Note: the PDK is modified. The flow below ran on IHP SG13G2 with a modified .lib file, in which the cells' delays, pin capacitances and power were randomly rescaled. The results are therefore not those of the original IHP SG13G2. The other PDK files (.lef, .gds, wire RC) are unchanged.

<file path="config.mk">
export PLATFORM = ihp-sg13g2
export DESIGN_NAME = div_seq
export DESIGN_NICKNAME = d
export VERILOG_FILES = /design/src/rtl/div_seq.sv
export SDC_FILE = /design/constraint.sdc
export NUM_CORES = 1
export LEC_CHECK = 0
export BUFFER_PORTS_ARGS = -buffer_cell sg13g2_buf_2
export CAP_MARGIN = 0
export CORE_MARGIN = 20
export CORE_UTILIZATION = 45
export DETAILED_ROUTE_END_ITERATION = 12
export LIB_FILES = /design/modified/sg13g2_stdcell_typ_1p20V_25C.lib
export PLACE_DENSITY = 0.67
export RECOVER_POWER = 100
export SLEW_MARGIN = 20
export SYNTH_ARGS = -nofsm -noshare
export SYNTH_HDL_FRONTEND = slang
export SYNTH_SLANG_ARGS = --single-unit
export TNS_END_PERCENT = 30
</file>
<file path="constraint.sdc">
create_clock -name clk -period 2.92 [get_ports clk]
set_clock_uncertainty 0.05 [all_clocks]
set_input_delay 0.584 -clock clk [delete_from_list [all_inputs] [get_ports clk]]
set_output_delay 0.584 -clock clk [all_outputs]
set_load 0.02 [all_outputs]
</file>
<file path="src/rtl/div_seq.sv">
// Sequential restoring divider: one quotient bit per clock, signed/unsigned
// operands, start/done handshake and divide-by-zero reporting.
module div_seq #(
    parameter int N = 8
) (
    input  logic         clk,
    input  logic         rst,
    input  logic         start,
    input  logic         signed_mode,
    input  logic [N-1:0] dividendo,
    input  logic [N-1:0] divisor,
    output logic         busy,
    output logic         done,
    output logic [N-1:0] quociente,
    output logic [N-1:0] resto,
    output logic         div_zero
);

    localparam int CW = $clog2(N + 1);

    localparam logic [1:0] S_IDLE = 2'd0;
    localparam logic [1:0] S_CALC = 2'd1;
    localparam logic [1:0] S_FIX  = 2'd2;

    logic [1:0]    state_q, state_d;
    logic [N:0]    a_q, a_d;
    logic [N-1:0]  q_q, q_d;
    logic [N-1:0]  m_q, m_d;
    logic [CW-1:0] cnt_q, cnt_d;
    logic          sq_q, sq_d;
    logic          sr_q, sr_d;
    logic          busy_q, busy_d;
    logic          done_q, done_d;
    logic [N-1:0]  quo_q, quo_d;
    logic [N-1:0]  res_q, res_d;
    logic          dz_q, dz_d;

    logic          dvd_neg, dvs_neg;
    logic [N-1:0]  dvd_mag, dvs_mag;
    logic [2*N:0]  shift;
    logic [N:0]    trial;

    always_comb begin
        dvd_neg = signed_mode & dividendo[N-1];
        dvs_neg = signed_mode & divisor[N-1];
        dvd_mag = dvd_neg ? -dividendo : dividendo;
        dvs_mag = dvs_neg ? -divisor : divisor;
    end

    // {A,Q} shifted as one word; trial sign bit (bit N) selects restore.
    always_comb begin
        shift = {a_q, q_q} << 1;
        trial = shift[2*N:N] - {1'b0, m_q};
    end

    always_comb begin
        state_d = state_q;
        a_d     = a_q;
        q_d     = q_q;
        m_d     = m_q;
        cnt_d   = cnt_q;
        sq_d    = sq_q;
        sr_d    = sr_q;
        busy_d  = busy_q;
        done_d  = 1'b0;
        quo_d   = quo_q;
        res_d   = res_q;
        dz_d    = dz_q;

        case (state_q)
            S_IDLE: begin
                if (start) begin
                    if (divisor == '0) begin
                        quo_d  = '1;
                        res_d  = dividendo;
                        dz_d   = 1'b1;
                        done_d = 1'b1;
                    end else begin
                        a_d     = '0;
                        q_d     = dvd_mag;
                        m_d     = dvs_mag;
                        sq_d    = signed_mode & (dividendo[N-1] ^ divisor[N-1]);
                        sr_d    = signed_mode & dividendo[N-1];
                        cnt_d   = CW'(N);
                        busy_d  = 1'b1;
                        state_d = S_CALC;
                    end
                end
            end

            S_CALC: begin
                q_d = shift[N-1:0];
                if (!trial[N]) begin
                    a_d    = trial;
                    q_d[0] = 1'b1;
                end else begin
                    a_d    = shift[2*N:N];
                    q_d[0] = 1'b0;
                end
                cnt_d = cnt_q - CW'(1);
                if (cnt_q == CW'(1)) begin
                    state_d = S_FIX;
                end
            end

            S_FIX: begin
                quo_d   = sq_q ? -q_q : q_q;
                res_d   = sr_q ? -a_q[N-1:0] : a_q[N-1:0];
                dz_d    = 1'b0;
                done_d  = 1'b1;
                busy_d  = 1'b0;
                state_d = S_IDLE;
            end

            default: begin
                busy_d  = 1'b0;
                state_d = S_IDLE;
            end
        endcase
    end

    always_ff @(posedge clk) begin
        if (rst) begin
            state_q <= S_IDLE;
            a_q     <= '0;
            q_q     <= '0;
            m_q     <= '0;
            cnt_q   <= '0;
            sq_q    <= 1'b0;
            sr_q    <= 1'b0;
            busy_q  <= 1'b0;
            done_q  <= 1'b0;
            quo_q   <= '0;
            res_q   <= '0;
            dz_q    <= 1'b0;
        end else begin
            state_q <= state_d;
            a_q     <= a_d;
            q_q     <= q_d;
            m_q     <= m_d;
            cnt_q   <= cnt_d;
            sq_q    <= sq_d;
            sr_q    <= sr_d;
            busy_q  <= busy_d;
            done_q  <= done_d;
            quo_q   <= quo_d;
            res_q   <= res_d;
            dz_q    <= dz_d;
        end
    end

    assign busy      = busy_q;
    assign done      = done_q;
    assign quociente = quo_q;
    assign resto     = res_q;
    assign div_zero  = dz_q;

endmodule
</file>
<file path="ihp-sg13g2_excerpts/config.mk">
# Excerpt of ihp-sg13g2/config.mk
# The design's config.mk overrides what is set with ?=.
export DONT_USE_CELLS += \
sg13g2_lgcp_1 \
sg13g2_sighold \
sg13g2_slgcp_1 \
sg13g2_dfrbp_2
export IO_PLACER_V ?= Metal2
export IO_PLACER_H ?= Metal3
export CORE_MARGIN ?= 17.5
export PLACE_DENSITY ?= 0.65
export MIN_ROUTING_LAYER    ?= Metal2
export MAX_ROUTING_LAYER    ?= Metal5
</file>
<file path="ihp-sg13g2_excerpts/tech.lef">
# Excerpt of ihp-sg13g2/lef/sg13g2_tech.lef
LAYER Metal2
  TYPE ROUTING ;
  DIRECTION VERTICAL ;
  PITCH 0.48 ;
  WIDTH 0.20 ;
END Metal2
LAYER Metal3
  TYPE ROUTING ;
  DIRECTION HORIZONTAL ;
  PITCH 0.42 ;
  WIDTH 0.20 ;
END Metal3
LAYER Metal4
  TYPE ROUTING ;
  DIRECTION VERTICAL ;
  PITCH 0.48 ;
  WIDTH 0.20 ;
END Metal4
LAYER Metal5
  TYPE ROUTING ;
  DIRECTION HORIZONTAL ;
  PITCH 0.42 ;
  WIDTH 0.20 ;
END Metal5
# Excerpt of ihp-sg13g2/lef/sg13g2_stdcell.lef
SITE CoreSite
  CLASS CORE ;
  SIZE 0.48 BY 3.78 ;
END CoreSite
</file>
<file path="ihp-sg13g2_excerpts/setRC.tcl">
# Excerpt of ihp-sg13g2/setRC.tcl
# kohm/um and pF/um, for estimates until the routed wires are extracted.
set_layer_rc -layer Metal2 -resistance 2.53519E-03 -capacitance 1.69121E-04
set_layer_rc -layer Metal3 -resistance 1.54329E-03 -capacitance 1.82832E-04
set_layer_rc -layer Metal4 -resistance 6.31424E-04 -capacitance 1.66454E-04
set_layer_rc -layer Metal5 -resistance 6.84051E-04 -capacitance 8.57431E-05
set_wire_rc -signal -resistance 2.07259E-03 -capacitance 1.73072E-04
set_wire_rc -clock -resistance 2.48603E-03 -capacitance 1.44812E-04
</file>
<file path="ihp-sg13g2_excerpts/modified/cells.lib">
/* modified .lib: these are not the original PDK's values */
/* Excerpt of the modified library that the flow read. Cells: for some kinds of gate, the type with
   the most instances after synthesis of the first run. It also covers part of the worst setup path
   after synthesis of the first run. Some of that path's arcs have their delay table, with only the
   index points near the path's slews and loads. Of an arc's conditions, only those that set its
   delay on the path are kept. The other tables are samples, cut to their first index points. Other
   cells, attributes and tables are omitted. */
/* /design/modified/sg13g2_stdcell_typ_1p20V_25C.lib (modified) */
library (sg13g2_stdcell_typ_1p20V_25C) {
  delay_model : table_lookup;
  capacitive_load_unit (1,pf);
  leakage_power_unit : "1pW";
  time_unit : "1ns";
  voltage_unit : "1V";
  nom_voltage : 1.2;
  power_lut_template (POWER_7x7ds1) {
    variable_1 : input_transition_time;
    variable_2 : total_output_net_capacitance;
  }
  lu_table_template (TIMING_DELAY_7x7ds1) {
    variable_1 : input_net_transition;
    variable_2 : total_output_net_capacitance;
  }
  power_lut_template (passive_POWER_7x1ds1) {
    variable_1 : input_transition_time;
  }
  cell (sg13g2_a21oi_1) {
    area : 9.072;
    cell_leakage_power : 132.793;
    pin (Y) {
      direction : "output";
      function : "!((A1*A2)+B1)";
      max_capacitance : 0.3;
      timing () {
        related_pin : "A1";
        timing_sense : negative_unate;
        timing_type : combinational;
        cell_rise (TIMING_DELAY_7x7ds1) {
          index_1 ("0.0186, 0.0966, 0.174");
          index_2 ("0.001, 0.0234, 0.039");
          values ( \
            "0.0290843, 0.110796, 0.166616", \
            "0.0450416, 0.13092, 0.187004", \
            "0.0537767, 0.14784, 0.204637" \
          );
        }
      }
      internal_power () {
        related_pin : "B1";
        rise_power (POWER_7x7ds1) {
          index_1 ("0.0186, 0.0966, 0.174");
          index_2 ("0.001, 0.0234");
          values ( \
            "0.00216068, 0.00259179", \
            "0.00210341, 0.00235201", \
            "0.00225179, 0.00227825" \
          );
        }
      }
    }
    pin (A1) {
      direction : "input";
      capacitance : 0.00358656;
    }
    pin (A2) {
      direction : "input";
      capacitance : 0.00362889;
    }
    pin (B1) {
      direction : "input";
      capacitance : 0.00342517;
    }
  }
  cell (sg13g2_and2_1) {
    area : 9.072;
    cell_leakage_power : 189.902;
    pin (X) {
      direction : "output";
      function : "(A*B)";
      max_capacitance : 0.3;
      timing () {
        related_pin : "A";
        timing_sense : positive_unate;
        timing_type : combinational;
        cell_rise (TIMING_DELAY_7x7ds1) {
          index_1 ("0.0186, 0.0966, 0.174");
          index_2 ("0.001, 0.0234, 0.039");
          values ( \
            "0.0371266, 0.0756459, 0.10012", \
            "0.0551528, 0.0942172, 0.118648", \
            "0.0669822, 0.106509, 0.131067" \
          );
        }
      }
    }
    pin (A) {
      direction : "input";
      capacitance : 0.00259341;
    }
    pin (B) {
      direction : "input";
      capacitance : 0.00258684;
    }
  }
  cell (sg13g2_buf_1) {
    area : 7.2576;
    cell_leakage_power : 120.246;
    pin (X) {
      direction : "output";
      function : "A";
      max_capacitance : 0.3;
    }
    pin (A) {
      direction : "input";
      capacitance : 0.00255763;
    }
  }
  cell (sg13g2_buf_4) {
    area : 14.5152;
    pin (X) {
      direction : "output";
      function : "A";
      max_capacitance : 1.2;
      timing () {
        related_pin : "A";
        timing_sense : positive_unate;
        timing_type : combinational;
        cell_fall (TIMING_DELAY_7x7ds1) {
          index_1 ("0.0966, 0.174, 0.3294");
          index_2 ("0.001, 0.0936, 0.156");
          values ( \
            "0.0808745, 0.133695, 0.162506", \
            "0.100865, 0.155375, 0.184161", \
            "0.129312, 0.187745, 0.21663" \
          );
        }
      }
    }
    pin (A) {
      direction : "input";
      capacitance : 0.00418343;
    }
  }
  cell (sg13g2_dfrbpq_1) {
    area : 48.9888;
    cell_leakage_power : 617.724;
    pin (Q) {
      direction : "output";
      function : "IQ";
      max_capacitance : 0.3;
      timing () {
        related_pin : "CLK";
        timing_sense : non_unate;
        timing_type : rising_edge;
        cell_rise (TIMING_DELAY_7x7ds1) {
          index_1 ("0.0186, 0.0966, 0.174");
          index_2 ("0.001, 0.0234, 0.039");
          values ( \
            "0.162564, 0.230418, 0.275467", \
            "0.201638, 0.27009, 0.315259", \
            "0.228334, 0.29666, 0.341818" \
          );
        }
      }
    }
    pin (CLK) {
      direction : "input";
      capacitance : 0.00232653;
      internal_power () {
        rise_power (passive_POWER_7x1ds1) {
          index_1 ("0.0186, 0.0966");
          values ( \
            "0.00718042, 0.00692933" \
          );
        }
      }
    }
    pin (D) {
      direction : "input";
      capacitance : 0.00119248;
    }
    pin (RESET_B) {
      direction : "input";
      capacitance : 0.00427279;
    }
    ff (IQ,IQN) {
      clear : "RESET_B'";
      clocked_on : "CLK";
      next_state : "D";
    }
  }
  cell (sg13g2_inv_1) {
    area : 5.4432;
    cell_leakage_power : 98.285;
    pin (Y) {
      direction : "output";
      function : "!(A)";
      max_capacitance : 0.3;
      timing () {
        related_pin : "A";
        timing_sense : negative_unate;
        timing_type : combinational;
        cell_rise (TIMING_DELAY_7x7ds1) {
          index_1 ("0.0186, 0.0966");
          index_2 ("0.001, 0.0234");
          values ( \
            "0.0205647, 0.0848969", \
            "0.0398334, 0.127379" \
          );
        }
      }
    }
    pin (A) {
      direction : "input";
      capacitance : 0.00329757;
    }
  }
  cell (sg13g2_mux2_1) {
    area : 18.144;
    cell_leakage_power : 197.071;
    pin (X) {
      direction : "output";
      function : "(!S*A0)+(S*A1)";
      max_capacitance : 0.3;
      timing () {
        related_pin : "S";
        timing_sense : negative_unate;
        timing_type : combinational;
        when : "(A0 * !A1)";
        cell_rise (TIMING_DELAY_7x7ds1) {
          index_1 ("0.0186, 0.0966");
          index_2 ("0.001, 0.0234");
          values ( \
            "0.113251, 0.181108", \
            "0.145886, 0.213845" \
          );
        }
      }
    }
    pin (A0) {
      direction : "input";
      capacitance : 0.00350349;
    }
    pin (A1) {
      direction : "input";
      capacitance : 0.00363461;
    }
    pin (S) {
      direction : "input";
      capacitance : 0.00636339;
    }
  }
  cell (sg13g2_nand2_1) {
    area : 7.2576;
    cell_leakage_power : 60.1217;
    pin (Y) {
      direction : "output";
      function : "!(A*B)";
      max_capacitance : 0.3;
    }
    pin (A) {
      direction : "input";
      capacitance : 0.00279935;
    }
    pin (B) {
      direction : "input";
      capacitance : 0.00288878;
    }
  }
  cell (sg13g2_nand3_1) {
    area : 9.072;
    pin (Y) {
      direction : "output";
      function : "!(A*B*C)";
      max_capacitance : 0.3;
      timing () {
        related_pin : "C";
        timing_sense : negative_unate;
        timing_type : combinational;
        cell_fall (TIMING_DELAY_7x7ds1) {
          index_1 ("0.0966, 0.174, 0.3294");
          index_2 ("0.001, 0.0234");
          values ( \
            "0.0729458, 0.196911", \
            "0.0879023, 0.220161", \
            "0.108459, 0.259978" \
          );
        }
      }
    }
    pin (A) {
      direction : "input";
      capacitance : 0.00279338;
    }
    pin (B) {
      direction : "input";
      capacitance : 0.00291921;
    }
    pin (C) {
      direction : "input";
      capacitance : 0.00288979;
    }
  }
  cell (sg13g2_nor2_1) {
    area : 7.2576;
    cell_leakage_power : 112.776;
    pin (Y) {
      direction : "output";
      function : "!(A+B)";
      max_capacitance : 0.3;
      internal_power () {
        related_pin : "B";
        rise_power (POWER_7x7ds1) {
          index_1 ("0.0186, 0.0966");
          index_2 ("0.001, 0.0234, 0.039");
          values ( \
            "0.00141704, 0.00168208, 0.00168367", \
            "0.00136412, 0.0015214, 0.00154393" \
          );
        }
      }
    }
    pin (A) {
      direction : "input";
      capacitance : 0.00319271;
    }
    pin (B) {
      direction : "input";
      capacitance : 0.00306501;
    }
  }
  cell (sg13g2_nor3_1) {
    area : 9.072;
    pin (Y) {
      direction : "output";
      function : "!(A+B+C)";
      max_capacitance : 0.3;
      timing () {
        related_pin : "C";
        timing_sense : negative_unate;
        timing_type : combinational;
        cell_rise (TIMING_DELAY_7x7ds1) {
          index_1 ("0.0186, 0.0966");
          index_2 ("0.001, 0.0234");
          values ( \
            "0.0456251, 0.212399", \
            "0.0663402, 0.236816" \
          );
        }
      }
    }
    pin (A) {
      direction : "input";
      capacitance : 0.00316153;
    }
    pin (B) {
      direction : "input";
      capacitance : 0.00317337;
    }
    pin (C) {
      direction : "input";
      capacitance : 0.0030437;
    }
  }
  cell (sg13g2_o21ai_1) {
    area : 9.072;
    cell_leakage_power : 179.829;
    pin (Y) {
      direction : "output";
      function : "!((A1+A2)*B1)";
      max_capacitance : 0.3;
      timing () {
        related_pin : "A1";
        timing_sense : negative_unate;
        timing_type : combinational;
        cell_rise (TIMING_DELAY_7x7ds1) {
          index_1 ("0.0186, 0.0966, 0.174");
          index_2 ("0.001, 0.0234, 0.039");
          values ( \
            "0.0608258, 0.203501, 0.301195", \
            "0.086767, 0.232989, 0.330942", \
            "0.103634, 0.258226, 0.356537" \
          );
        }
      }
    }
    pin (A1) {
      direction : "input";
      capacitance : 0.00276467;
    }
    pin (A2) {
      direction : "input";
      capacitance : 0.00273929;
    }
    pin (B1) {
      direction : "input";
      capacitance : 0.0026319;
    }
  }
  cell (sg13g2_or4_1) {
    area : 14.5152;
    cell_leakage_power : 111.698;
    pin (X) {
      direction : "output";
      function : "(A+B+C+D)";
      max_capacitance : 0.3;
      timing () {
        related_pin : "A";
        timing_sense : positive_unate;
        timing_type : combinational;
        cell_fall (TIMING_DELAY_7x7ds1) {
          index_1 ("0.0186, 0.0966");
          index_2 ("0.001, 0.0234");
          values ( \
            "0.197504, 0.28969", \
            "0.225261, 0.317423" \
          );
        }
      }
    }
    pin (A) {
      direction : "input";
      capacitance : 0.00256197;
    }
    pin (B) {
      direction : "input";
      capacitance : 0.00247218;
    }
    pin (C) {
      direction : "input";
      capacitance : 0.00243975;
    }
    pin (D) {
      direction : "input";
      capacitance : 0.00235847;
    }
  }
  cell (sg13g2_tiehi) {
    area : 7.2576;
    cell_leakage_power : 55.1628;
    pin (L_HI) {
      direction : "output";
      function : "1";
    }
  }
  cell (sg13g2_xnor2_1) {
    area : 14.5152;
    cell_leakage_power : 270.726;
    pin (Y) {
      direction : "output";
      function : "!(A^B)";
      max_capacitance : 0.3;
      timing () {
        related_pin : "A";
        timing_sense : non_unate;
        timing_type : combinational;
        cell_rise (TIMING_DELAY_7x7ds1) {
          index_1 ("0.0186, 0.0966, 0.174");
          index_2 ("0.001, 0.0234, 0.039");
          values ( \
            "0.0440608, 0.150996, 0.223841", \
            "0.0663696, 0.177052, 0.250192", \
            "0.0802282, 0.199557, 0.273329" \
          );
        }
      }
    }
    pin (A) {
      direction : "input";
      capacitance : 0.00685858;
    }
    pin (B) {
      direction : "input";
      capacitance : 0.00620774;
    }
  }
}
</file>
Results with the modified .lib:
Cells and area after synthesis of the first run, for the excerpt's cell types

Instances and area:

| library cell                  | number | total area (um^2) |
|---|---|---|
| nor2_1                        | 59     | 428.2 |
| dfrbpq_1                      | 51     | 2498.4 |
| a21oi_1                       | 51     | 462.7 |
| nand2_1                       | 27     | 196.0 |
| nand3_1                       | 23     | 208.7 |
| buf_1                         | 22     | 159.7 |
| inv_1                         | 20     | 108.9 |
| xnor2_1                       | 19     | 275.8 |
| o21ai_1                       | 19     | 172.4 |
| nor3_1                        | 17     | 154.2 |
| mux2_1                        | 11     | 199.6 |
| or4_1                         | 6      | 87.1 |
| and2_1                        | 4      | 36.3 |
| buf_4                         | 3      | 43.5 |
| tiehi                         | 1      | 7.3 |
| types not in the excerpt (14) | 108    | 1224.3 |
| total                         | 441    | 6262.9 |

Cell delays on the worst setup path before layout of the first run

OpenSTA, ideal clock, no wires.

Path kind: input to register
Arrival at the input port: 0.5840 ns

Arcs:

| library cell | pins   | edge in and out | input slew (ns) | fanout | load capacitance (pF) | arc delay (ns) | output arrival (ns) |
|---|---|---|---|---|---|---|---|
| or4_1        | A -> X | fall -> fall    | 0.0000          | 3      | 0.0114                | 0.2338         | 0.8178 |
| nor4_2       | D -> Y | fall -> rise    | 0.0731          | 5      | 0.0141                | 0.1319         | 0.9497 |
| nand3_1      | C -> Y | rise -> fall    | 0.1508          | 2      | 0.0103                | 0.1374         | 1.0871 |
| buf_4        | A -> X | fall -> fall    | 0.1020          | 10     | 0.0452                | 0.1075         | 1.1946 |
| mux2_1       | S -> X | fall -> rise    | 0.0409          | 1      | 0.0031                | 0.1291         | 1.3236 |
| nor2_1       | B -> Y | rise -> fall    | 0.0353          | 1      | 0.0030                | 0.0262         | 1.3498 |
| nor3_1       | C -> Y | fall -> rise    | 0.0332          | 1      | 0.0012                | 0.0509         | 1.4007 |

Arrival time: 1.4007 ns
Data required time: 2.7399 ns
Path slack: 1.3392 ns

Results with the modified .lib:
==> flow_summary.toml, run 1 <==
[setup_path]
worst-setup-path-type = "input port to register"
crit_arrival_ns = 2.10
cp_slowest_cell = "sg13g2_nand3_1"
worstSetupStartpointType = "input port"
critPathBufInv = 3
crit_chain = "buf_1, or4_1, nor4_1, nand3_1, buf_1, buf_1, mux2_1, a21oi_1, nor2_1"
r2r-start = "state_q[0]"
critical_path.max_stage_delay_ns = 0.39
required_ns = 2.93
rr_worst_depth = 8
worst_setup_path_end_kind = "register"
worst_path_dominant_cell_family = "simple AND/OR/NAND/NOR gates"
cell_seen_most_often_among_critical_path_stages = "sg13g2_buf_1"
cp.depth = 9
worstSetupStartpoint = "divisor[0]"
crit_fanout = 7

[timing]
worst_max_slew_pin_slew_ns = 0.478
tns_ns = 0
fanout_violations = 0
slew-limit-headroom = 0.810
fmax_mhz = 479
finalSetupViolations = 0
hold_violations = 0
final-max-slew-violation-count = 0
rsz0062_at_grt = "no"
finalCriticalPeriod_ns = 2.09
timing.final.crit_share = 0.714

[clock_network]
path_clk_slew_ns = 0.04
number_of_buffers_added_by_the_clock_tree_synthesis_step = 9
post-cts-setup-buffer-count = 0
tritoncts = "built"
tritoncts_num_sinks = 51
root_buffer = "sg13g2_buf_4"
clockBufferDepth = 2
cts_max_level = 3
worst_skew_pair.late_latency_ns = 0.19
number_of_hold_repair_buffers_added_at_the_cts_stage = 0
cts_repair_resize_count = 0

[run]
drv_cap = 0

[logic_synthesis]
synth.yosys.seq_area_share = 0.399
synthDominantCellAreaShare = 0.399
postSynthRegisterBits = 51
synth_area_um2 = 6260
synth.area.top_cells = "sg13g2_dfrbpq_1, sg13g2_a21oi_1, sg13g2_nor2_1, sg13g2_xnor2_1, sg13g2_xor2_1"
syn-mean-instance-area_um2 = 14.2
synth.largest_area_cell = "sg13g2_dfrbpq_1"
synth-warning-count = 1
synthesis.instances = 441
synthDistinctLibCells = 29

[final_layout]
num-fill-cells = 830
final_core_utilization = 0.527
antenna_cells = 0
finish.net_count = 559
final_layout_size_suffix_gt1_frac = 0.0498
layout-area-overhead-vs-synth_pct = 12.3

[route]
wl_metal2_um = 6120
route.detailed.wl_per_inst_um = 22.0
drt_pre_antenna_iters = 4
antenna_violating_nets_post_route = 0
drt_drc_violations_left = 0
routed_via_density = 6.00
wl_metal3_um = 5440
dr.max_layer_used = "Metal4"
drt_wl_total_um = 11900
detailedRoute.firstIterationViolations = 201
route.vias.total = 3250
metal4_length_um = 340

[global_routing]
maximum_number_of_pins_on_one_net_before_global_route_repair = 9
number_of_antenna_violations_at_the_first_check_in_global_routing = 0
grt.total_usage = 0.0672
wire_length_of_the_first_global_routing_pass_um = 19100
grt_overflow = 0
grt_pass1_vias = 3196

[worst_hold_path]
worstHoldStart = "div_zero"
hold_path_class = "register to register"
hold_depth = 2

[outcome]
outcome = "finished clean"

[placement]
dpl.hpwl_um = 9560
port_buffers = 38
routabilityCongestion = 0.499

[power_and_ir_drop]
power_per_cell_area_nw_per_um2 = 161
vdd_ir_drop_max_uv = 2630
power.clock.fraction = 0.221
power.total_mw = 1.13
power.share.sequential = 0.589
internal-power_mw = 0.813
netSwitchingFraction = 0.281
leak_pwr_nw = 400
power_switching_mw = 0.318
combinational_fraction_of_design_power = 0.190

[die]
io-pin-count = 39
rows = 30
coreArea_um2 = 13300
design.die.area_um2 = 25000
dieWidth_um = 158
num_tap_cells = 0
initial_core_util = 0.470
dieHeight_um = 158
-- Yosys cell counts --
| cell type | n |
|---|---|
| sg13g2_nor2_1 | 59 |
| sg13g2_a21oi_1 | 51 |
| sg13g2_dfrbpq_1 | 51 |
| sg13g2_nand2_1 | 27 |
| sg13g2_nand3_1 | 23 |
| sg13g2_buf_1 | 22 |
| sg13g2_inv_1 | 20 |
| sg13g2_nand2b_1 | 19 |
| sg13g2_o21ai_1 | 19 |
| sg13g2_xnor2_1 | 19 |
| sg13g2_nor3_1 | 17 |
| sg13g2_xor2_1 | 15 |
| sg13g2_nand4_1 | 13 |
| sg13g2_a221oi_1 | 12 |
| sg13g2_a22oi_1 | 12 |
| sg13g2_mux2_1 | 11 |
| sg13g2_buf_2 | 9 |
| sg13g2_nor2b_1 | 9 |
| sg13g2_nor4_1 | 7 |
| sg13g2_or4_1 | 6 |
| sg13g2_and2_1 | 4 |
| sg13g2_or2_1 | 4 |
| sg13g2_a21o_1 | 3 |
| sg13g2_buf_4 | 3 |
| sg13g2_nand3b_1 | 2 |
| sg13g2_nand2_2 | 1 |
| sg13g2_nor3_2 | 1 |
| sg13g2_nor4_2 | 1 |
| sg13g2_tiehi | 1 |
-- worst min-delay path, delay by kind of cell, from the launching register on --
kind               cells  cell delay (ns)
AOI/OAI and AO/OA      1             0.03
DFF                    1             0.19
and+or+nand+nor        1             0.03
-- through the flow --
stage	cells	hold slack [ns]	cell area, um2	setup WS [ns]
CTS	542	0.240	7090	1.01
global placement	528	0.225	6930	0.859
global route	542	0.257	7030	0.711
floorplan	491	0.233	6630	1.34
detailed placement	528	0.228	6930	0.817
finish	542	0.235	7030	0.834
-- worst paths after layout --
path         endpoint  slack [ns]
max reg2reg    a_q[3]        1.42
min reg2reg  div_zero        0.24
min          div_zero        0.24
max          resto[1]        0.83
-- sequential cells by signal (all words and copies together) (netlist names) --
register	flops
a_q	8
m_q	8
q_q	8
resto	8
quociente	8
busy	1
cnt_q	4
sq_q	1
sr_q	1
done	1
div_zero	1
state_q	2
-- placed cells by master (no fill, tap or decap), types with 11 or more instances in the layout --
cell	instances
sg13g2_a21oi_1	51
sg13g2_tiehi	51
sg13g2_a221oi_1	12
sg13g2_nand2_1	28
sg13g2_dfrbpq_1	51
sg13g2_xor2_1	15
sg13g2_nand3_1	23
sg13g2_buf_2	18
sg13g2_nor2_1	59
sg13g2_nand4_1	13
sg13g2_nor3_1	18
sg13g2_mux2_1	11
sg13g2_o21ai_1	19
sg13g2_xnor2_1	19
sg13g2_inv_1	20
sg13g2_buf_1	58
sg13g2_a22oi_1	12
sg13g2_nand2b_1	19
-- layout make-up --
| cell class | instances | area (um2) | area share |
|---|---|---|---|
| timing repair buffer | 71 | 548 | 0.0779 |
| clock buffer | 14 | 167 | 0.0237 |
| sequential | 51 | 2500 | 0.355 |
| tie | 51 | 370 | 0.0526 |
| inverter | 20 | 109 | 0.0155 |
| multi-input combinational | 335 | 3340 | 0.475 |
-- logic make-up (layout without fill, tap and decap cells) --
kind of cell | Yosys count | after routing | synth area share
xor gates and xnor gates | 34 | 34 | 0.0788
other | 1 | 51 | 0.00116
muxes | 11 | 11 | 0.0319
DFF | 51 | 51 | 0.399
AOI/OAI and AO/OA | 97 | 97 | 0.156
buffers and inverters | 54 | 105 | 0.0629
and+or+nand+nor | 193 | 193 | 0.270
-- metal layers --
layer,track usage,vias up
Metal1,-,1726
Metal2,0.170,1461
Metal3,0.106,63
Metal4,0.000372,0
Metal5,0,-
-- power groups by stage --
stage | clock (mW) | sequential, mW | combinational (mW)
after floorplan | 0 | 0.666 | 0.170
after global placement | 0 | 0.674 | 0.209
after detailed placement | 0 | 0.674 | 0.213
after CTS | 0.261 | 0.667 | 0.214
after global routing | 0.290 | 0.670 | 0.240
final | 0.250 | 0.667 | 0.215
(Power assumes the default switching activity.)
==> run 2: changes to the inputs <==
==> constraint.sdc (replaced) <==
create_clock -name clk -period 2.13 [get_ports clk]
set_clock_uncertainty 0.05 [all_clocks]
set_input_delay 0.426 -clock clk [delete_from_list [all_inputs] [get_ports clk]]
set_output_delay 0.426 -clock clk [all_outputs]
set_load 0.02 [all_outputs]
Results with the modified .lib:
==> run 2 against run 1 <==
Global-route usage about the same; combinational power is 37% higher; worst hold slack better by 0.0023 ns; worst setup slack worse by 0.43 ns; first-iteration DRC count down 8.0%; wire length grew 0.37%; utilization unchanged; power up 37%; register-to-register slack worse by 0.71 ns; highest routed layer unchanged.
==> flow_summary.toml, run 2 (synthesis gave the netlist of run 1 again) <==
[final_layout]
num-fill-cells = 836
finish.net_count = 559
antenna_cells = 0
multi_input_area_um2 = 3340
layout-area-overhead-vs-synth_pct = 12.3
mostFrequentLayoutCell = "sg13g2_nor2_1"
final_layout_size_suffix_gt1_frac = 0.0498
area.sequential_um2 = 2500
layout_common_cells = "sg13g2_nor2_1, sg13g2_buf_1, sg13g2_a21oi_1, sg13g2_dfrbpq_1, sg13g2_tiehi"

[setup_path]
crit_arrival_ns = 1.74
crit_fanout = 7
worstSetupStartpointType = "input port"
required_ns = 2.14
worst-setup-path-type = "input port to register"
reg2reg_to = "a_q[4]"
crit_chain = "buf_1, or4_1, nor4_1, a21oi_1, nor3_1, nand2_1, o21ai_1, nand3b_1"
worst_setup_path_end_kind = "register"
setup.reg_to_reg.worst_slack_ns = 0.71
critical_path.max_stage_delay_ns = 0.38
rr_worst_depth = 8
cp_slowest_cell = "sg13g2_nor3_1"
r2r-start = "a_q[1]"

[route]
detailedRoute.firstIterationViolations = 185
route.detailed.wl_per_inst_um = 22.1
drt_drc_violations_left = 0
route.vias.total = 3234
routed_via_density = 5.97
wl_metal2_um = 6080
drt_wl_total_um = 12000
wl_metal3_um = 5470
metal4_length_um = 395
antenna_violating_nets_post_route = 0
drt_pre_antenna_iters = 4

[run]
drv_cap = 0

[placement]
dpl.hpwl_um = 9590
routabilityCongestion = 0.498
dpl_worst_slack_ns = 0.375
port_buffers = 38

[global_routing]
grt.total_usage = 0.0674
maximum_number_of_pins_on_one_net_before_global_route_repair = 9
grt_overflow = 0
number_of_antenna_violations_at_the_first_check_in_global_routing = 0
grt_pass1_vias = 3199
wire_length_of_the_first_global_routing_pass_um = 19300

[clock_network]
worst_skew_pair.late_latency_ns = 0.19
cts_repair_resize_count = 0
tritoncts_num_sinks = 51
root_buffer = "sg13g2_buf_4"
number_of_hold_repair_buffers_added_at_the_cts_stage = 0
post-cts-setup-buffer-count = 0
cts_max_level = 3
path_clk_slew_ns = 0.04
tritoncts = "built"
clockBufferDepth = 2
number_of_buffers_added_by_the_clock_tree_synthesis_step = 9

[die]
io-pin-count = 39
num_tap_cells = 0
dieWidth_um = 158
dieHeight_um = 158
initial_core_util = 0.470
coreArea_um2 = 13300
rows = 30
design.die.area_um2 = 25000

[timing]
fanout_violations = 0
worst_max_slew_pin_slew_ns = 0.470
fmax_mhz = 580
final-max-slew-violation-count = 0
hold_violations = 0
slew-limit-headroom = 0.813
rsz0062_at_grt = "no"
timing.final.crit_share = 0.810
final.setup.worst_slack_ns = 0.406
finalCriticalPeriod_ns = 1.72
finalSetupViolations = 0
tns_ns = 0
worst_hold_slack_ns = 0.238

[worst_hold_path]
holdPathEnd = "busy"
hold_path_class = "register to register"
worstHoldStart = "busy"
hold_depth = 2

[power_and_ir_drop]
power_switching_mw = 0.433
power.share.sequential = 0.591
leak_pwr_nw = 400
vdd_ir_drop_max_uv = 2720
combinational_fraction_of_design_power = 0.190
power_per_cell_area_nw_per_um2 = 220
netSwitchingFraction = 0.280
internal-power_mw = 1.11
power.clock.fraction = 0.219

[outcome]
outcome = "finished clean"
[run 2: cell counts in the layout (fill, tap and decap cells not counted)]
No cell type changed its count.
[run 2: worst max path at each step]
stage | slack, ns | end | start | cells past startpoint
after floorplan | 0.71 | resto[7] | divisor[0] | 7
after global placement | 0.43 | resto[0] | divisor[0] | 9
final | 0.41 | a_q[0] | divisor[0] | 8
after CTS | 0.58 | resto[5] | divisor[0] | 9
after detailed placement | 0.38 | resto[5] | divisor[0] | 9
after global routing | 0.30 | resto[5] | divisor[0] | 9
[run 2: metrics by stage]
| step | area, um2 | util | instances | total power, mW |
|---|---|---|---|---|
| after floorplan | 6630 | - | 491 | 1.15 |
| after global routing | 7030 | 0.527 | 542 | 1.64 |
| after global placement | 6930 | 0.519 | 528 | 1.21 |
| after detailed placement | 6930 | 0.519 | 528 | 1.22 |
| final | 7030 | 0.527 | 542 | 1.55 |
| after CTS | 7090 | 0.532 | 542 | 1.57 |
[run 2: critical path: cells and delay by family]
family | cells | cell delay, ns
compound gates | 2 | 0.16
simple gates | 5 | 1.08
buf+inv | 1 | 0.07
[run 2: final cells by class]
cell class              count  area share
tie cells                  51      0.0526
inverters                  20      0.0155
repair buffers             71      0.0779
multi-input cells         335       0.475
clock buffers              14      0.0237
flip-flops and latches     51       0.355
[run 2: per-layer routing]
metal | GRT usage | vias up | share of wire
Metal3 | 0.107 | 80 | 0.46
Metal1 | - | 1721 | -
Metal4 | 0 | 0 | 0.033
Metal5 | 0 | - | 0
Metal2 | 0.170 | 1433 | 0.51
[run 2: power by group through the flow]
stage	sequential [mW]	combinational, mW	clock [mW]
floorplan	0.913	0.233	0
global placement	0.924	0.288	0
detailed placement	0.925	0.293	0
CTS	0.915	0.295	0.358
global route	0.918	0.331	0.389
finish	0.915	0.294	0.339
==> run 3: changes to the inputs <==
==> constraint.sdc (replaced) <==
create_clock -name clk -period 1.69 [get_ports clk]
set_clock_uncertainty 0.05 [all_clocks]
set_input_delay 0.338 -clock clk [delete_from_list [all_inputs] [get_ports clk]]
set_output_delay 0.338 -clock clk [all_outputs]
set_load 0.02 [all_outputs]
Results with the modified .lib:
==> run 3 against run 2 <==
Wire length rose by 1.2%; flip-flop and latch count did not move; sequential power rose by 26%; die area did not move; first-iteration DRC count rose by 7.0%; utilization rose by 0.26 points; power rose by 27%; via count fell by 1.1%; worst hold slack got worse by 0.018 ns; register-to-register slack got worse by 0.46 ns; critical path type unchanged; largest cell class unchanged; highest routed layer is now Metal5.
==> flow_summary.toml, run 3 (synthesis gave the netlist of run 1 again) <==
[outcome]
outcome = "finished clean"

[setup_path]
worstSetupStartpoint = "divisor[0]"
r2r-start = "a_q[1]"
cp_slowest_cell = "sg13g2_or4_1"
crit_fanout = 8
critical_path.max_stage_delay_ns = 0.27
worstSetupStartpointType = "input port"
required_ns = 1.70
crit_chain = "buf_1, or4_1, nor4_2, nand3_1, buf_1, buf_1, mux2_1, nor2_1, nor3_1"
worst-setup-path-type = "input port to register"
crit_arrival_ns = 1.48
cell_seen_most_often_among_critical_path_stages = "sg13g2_buf_1"
worst_setup_path_end_kind = "register"

[global_routing]
wire_length_of_the_first_global_routing_pass_um = 19300
grt_pass1_vias = 3101
grt.total_usage = 0.0676
number_of_antenna_violations_at_the_first_check_in_global_routing = 0
grt_overflow = 0
maximum_number_of_pins_on_one_net_before_global_route_repair = 9

[die]
dieHeight_um = 158
rows = 30
design.die.area_um2 = 25000
coreArea_um2 = 13300
initial_core_util = 0.470
dieWidth_um = 158
num_tap_cells = 0
io-pin-count = 39

[timing]
worst_hold_slack_ns = 0.220
worst_max_slew_pin_slew_ns = 0.342
rsz0062_at_grt = "no"
final-max-slew-violation-count = 0
finalCriticalPeriod_ns = 1.48
fanout_violations = 0
tns_ns = 0
final.setup.worst_slack_ns = 0.211
finalSetupViolations = 0
slew-limit-headroom = 0.863
fmax_mhz = 676
hold_violations = 0
timing.final.crit_share = 0.875

[clock_network]
path_clk_slew_ns = 0.04
cts_repair_resize_count = 0
root_buffer = "sg13g2_buf_4"
tritoncts = "built"
number_of_hold_repair_buffers_added_at_the_cts_stage = 0
worst_skew_pair.late_latency_ns = 0.19
cts_max_level = 3
clockBufferDepth = 2
post-cts-setup-buffer-count = 0
number_of_buffers_added_by_the_clock_tree_synthesis_step = 9
tritoncts_num_sinks = 51

[final_layout]
antenna_cells = 0
finish.net_count = 562
mostFrequentLayoutCell = "sg13g2_buf_1"
layout_common_cells = "sg13g2_buf_1, sg13g2_nor2_1, sg13g2_a21oi_1, sg13g2_dfrbpq_1, sg13g2_tiehi"
layout-area-overhead-vs-synth_pct = 12.9
final_layout_size_suffix_gt1_frac = 0.0532
final_core_utilization = 0.530

[placement]
routabilityCongestion = 0.499
dpl_worst_slack_ns = 0.0805
port_buffers = 38
dpl.hpwl_um = 9590

[worst_hold_path]
hold_path_class = "input port to register"
worstHoldStart = "rst"

[power_and_ir_drop]
leak_pwr_nw = 405
power_per_cell_area_nw_per_um2 = 277
vdd_ir_drop_max_uv = 3030

[route]
detailedRoute.firstIterationViolations = 198
antenna_violating_nets_post_route = 0
route.detailed.wl_per_inst_um = 22.2
route.vias.total = 3200
drt_pre_antenna_iters = 4
drt_drc_violations_left = 0
routed_via_density = 5.87
drt_wl_total_um = 12100

[run]
drv_cap = 0
-- run 3: cell count changes in the layout (fill, tap and decap cells not counted), sizes merged --
cell / change
buf: +3
-- run 3: metal layers --
| layer | vias to the layer above | GRT usage | routed length, um |
|---|---|---|---|
| Metal1 | 1724 | - | - |
| Metal5 | - | 0 | 51 |
| Metal2 | 1389 | 0.174 | 6240 |
| Metal3 | 84 | 0.105 | 5350 |
| Metal4 | 3 | 0 | 445 |
-- run 3: final timing paths --
kind | slack, ns | cells past startpoint | endpoint
max | 0.21 | 9 | resto[7]
min | 0.22 | 2 | a_q[7]
max reg2reg | 0.25 | 8 | a_q[4]
min reg2reg | 0.23 | 2 | busy
-- run 3: area by class of cell --
cell class,instances,area [um2]
clock buffers,14,167
fillers,803,6270
tie cells,51,370
repair buffers,74,572
flip-flops and latches,51,2500
multi-input cells,335,3350
inverters,20,109
-- run 3: report_power, final --
group,switching [mW],total (mW),internal [mW]
registers,0.0438,1.15,1.11
logic,0.248,0.374,0.125
clock network,0.260,0.433,0.172
total,0.552,1.96,1.41
-- run 3: worst max-delay path: cells and delay by family --
family	cells	cell delay, ns
muxes	1	0.16
and+or+nand+nor	5	0.65
buffers and inverters	3	0.35
-- run 3: through the flow --
stage	instance area [um2]	total power, mW	std cells
after floorplan	6630	1.44	491
after global placement	6960	1.53	531
after detailed placement	6960	1.54	531
after CTS	7130	1.98	545
after global routing	7070	2.07	545
final	7070	1.96	545
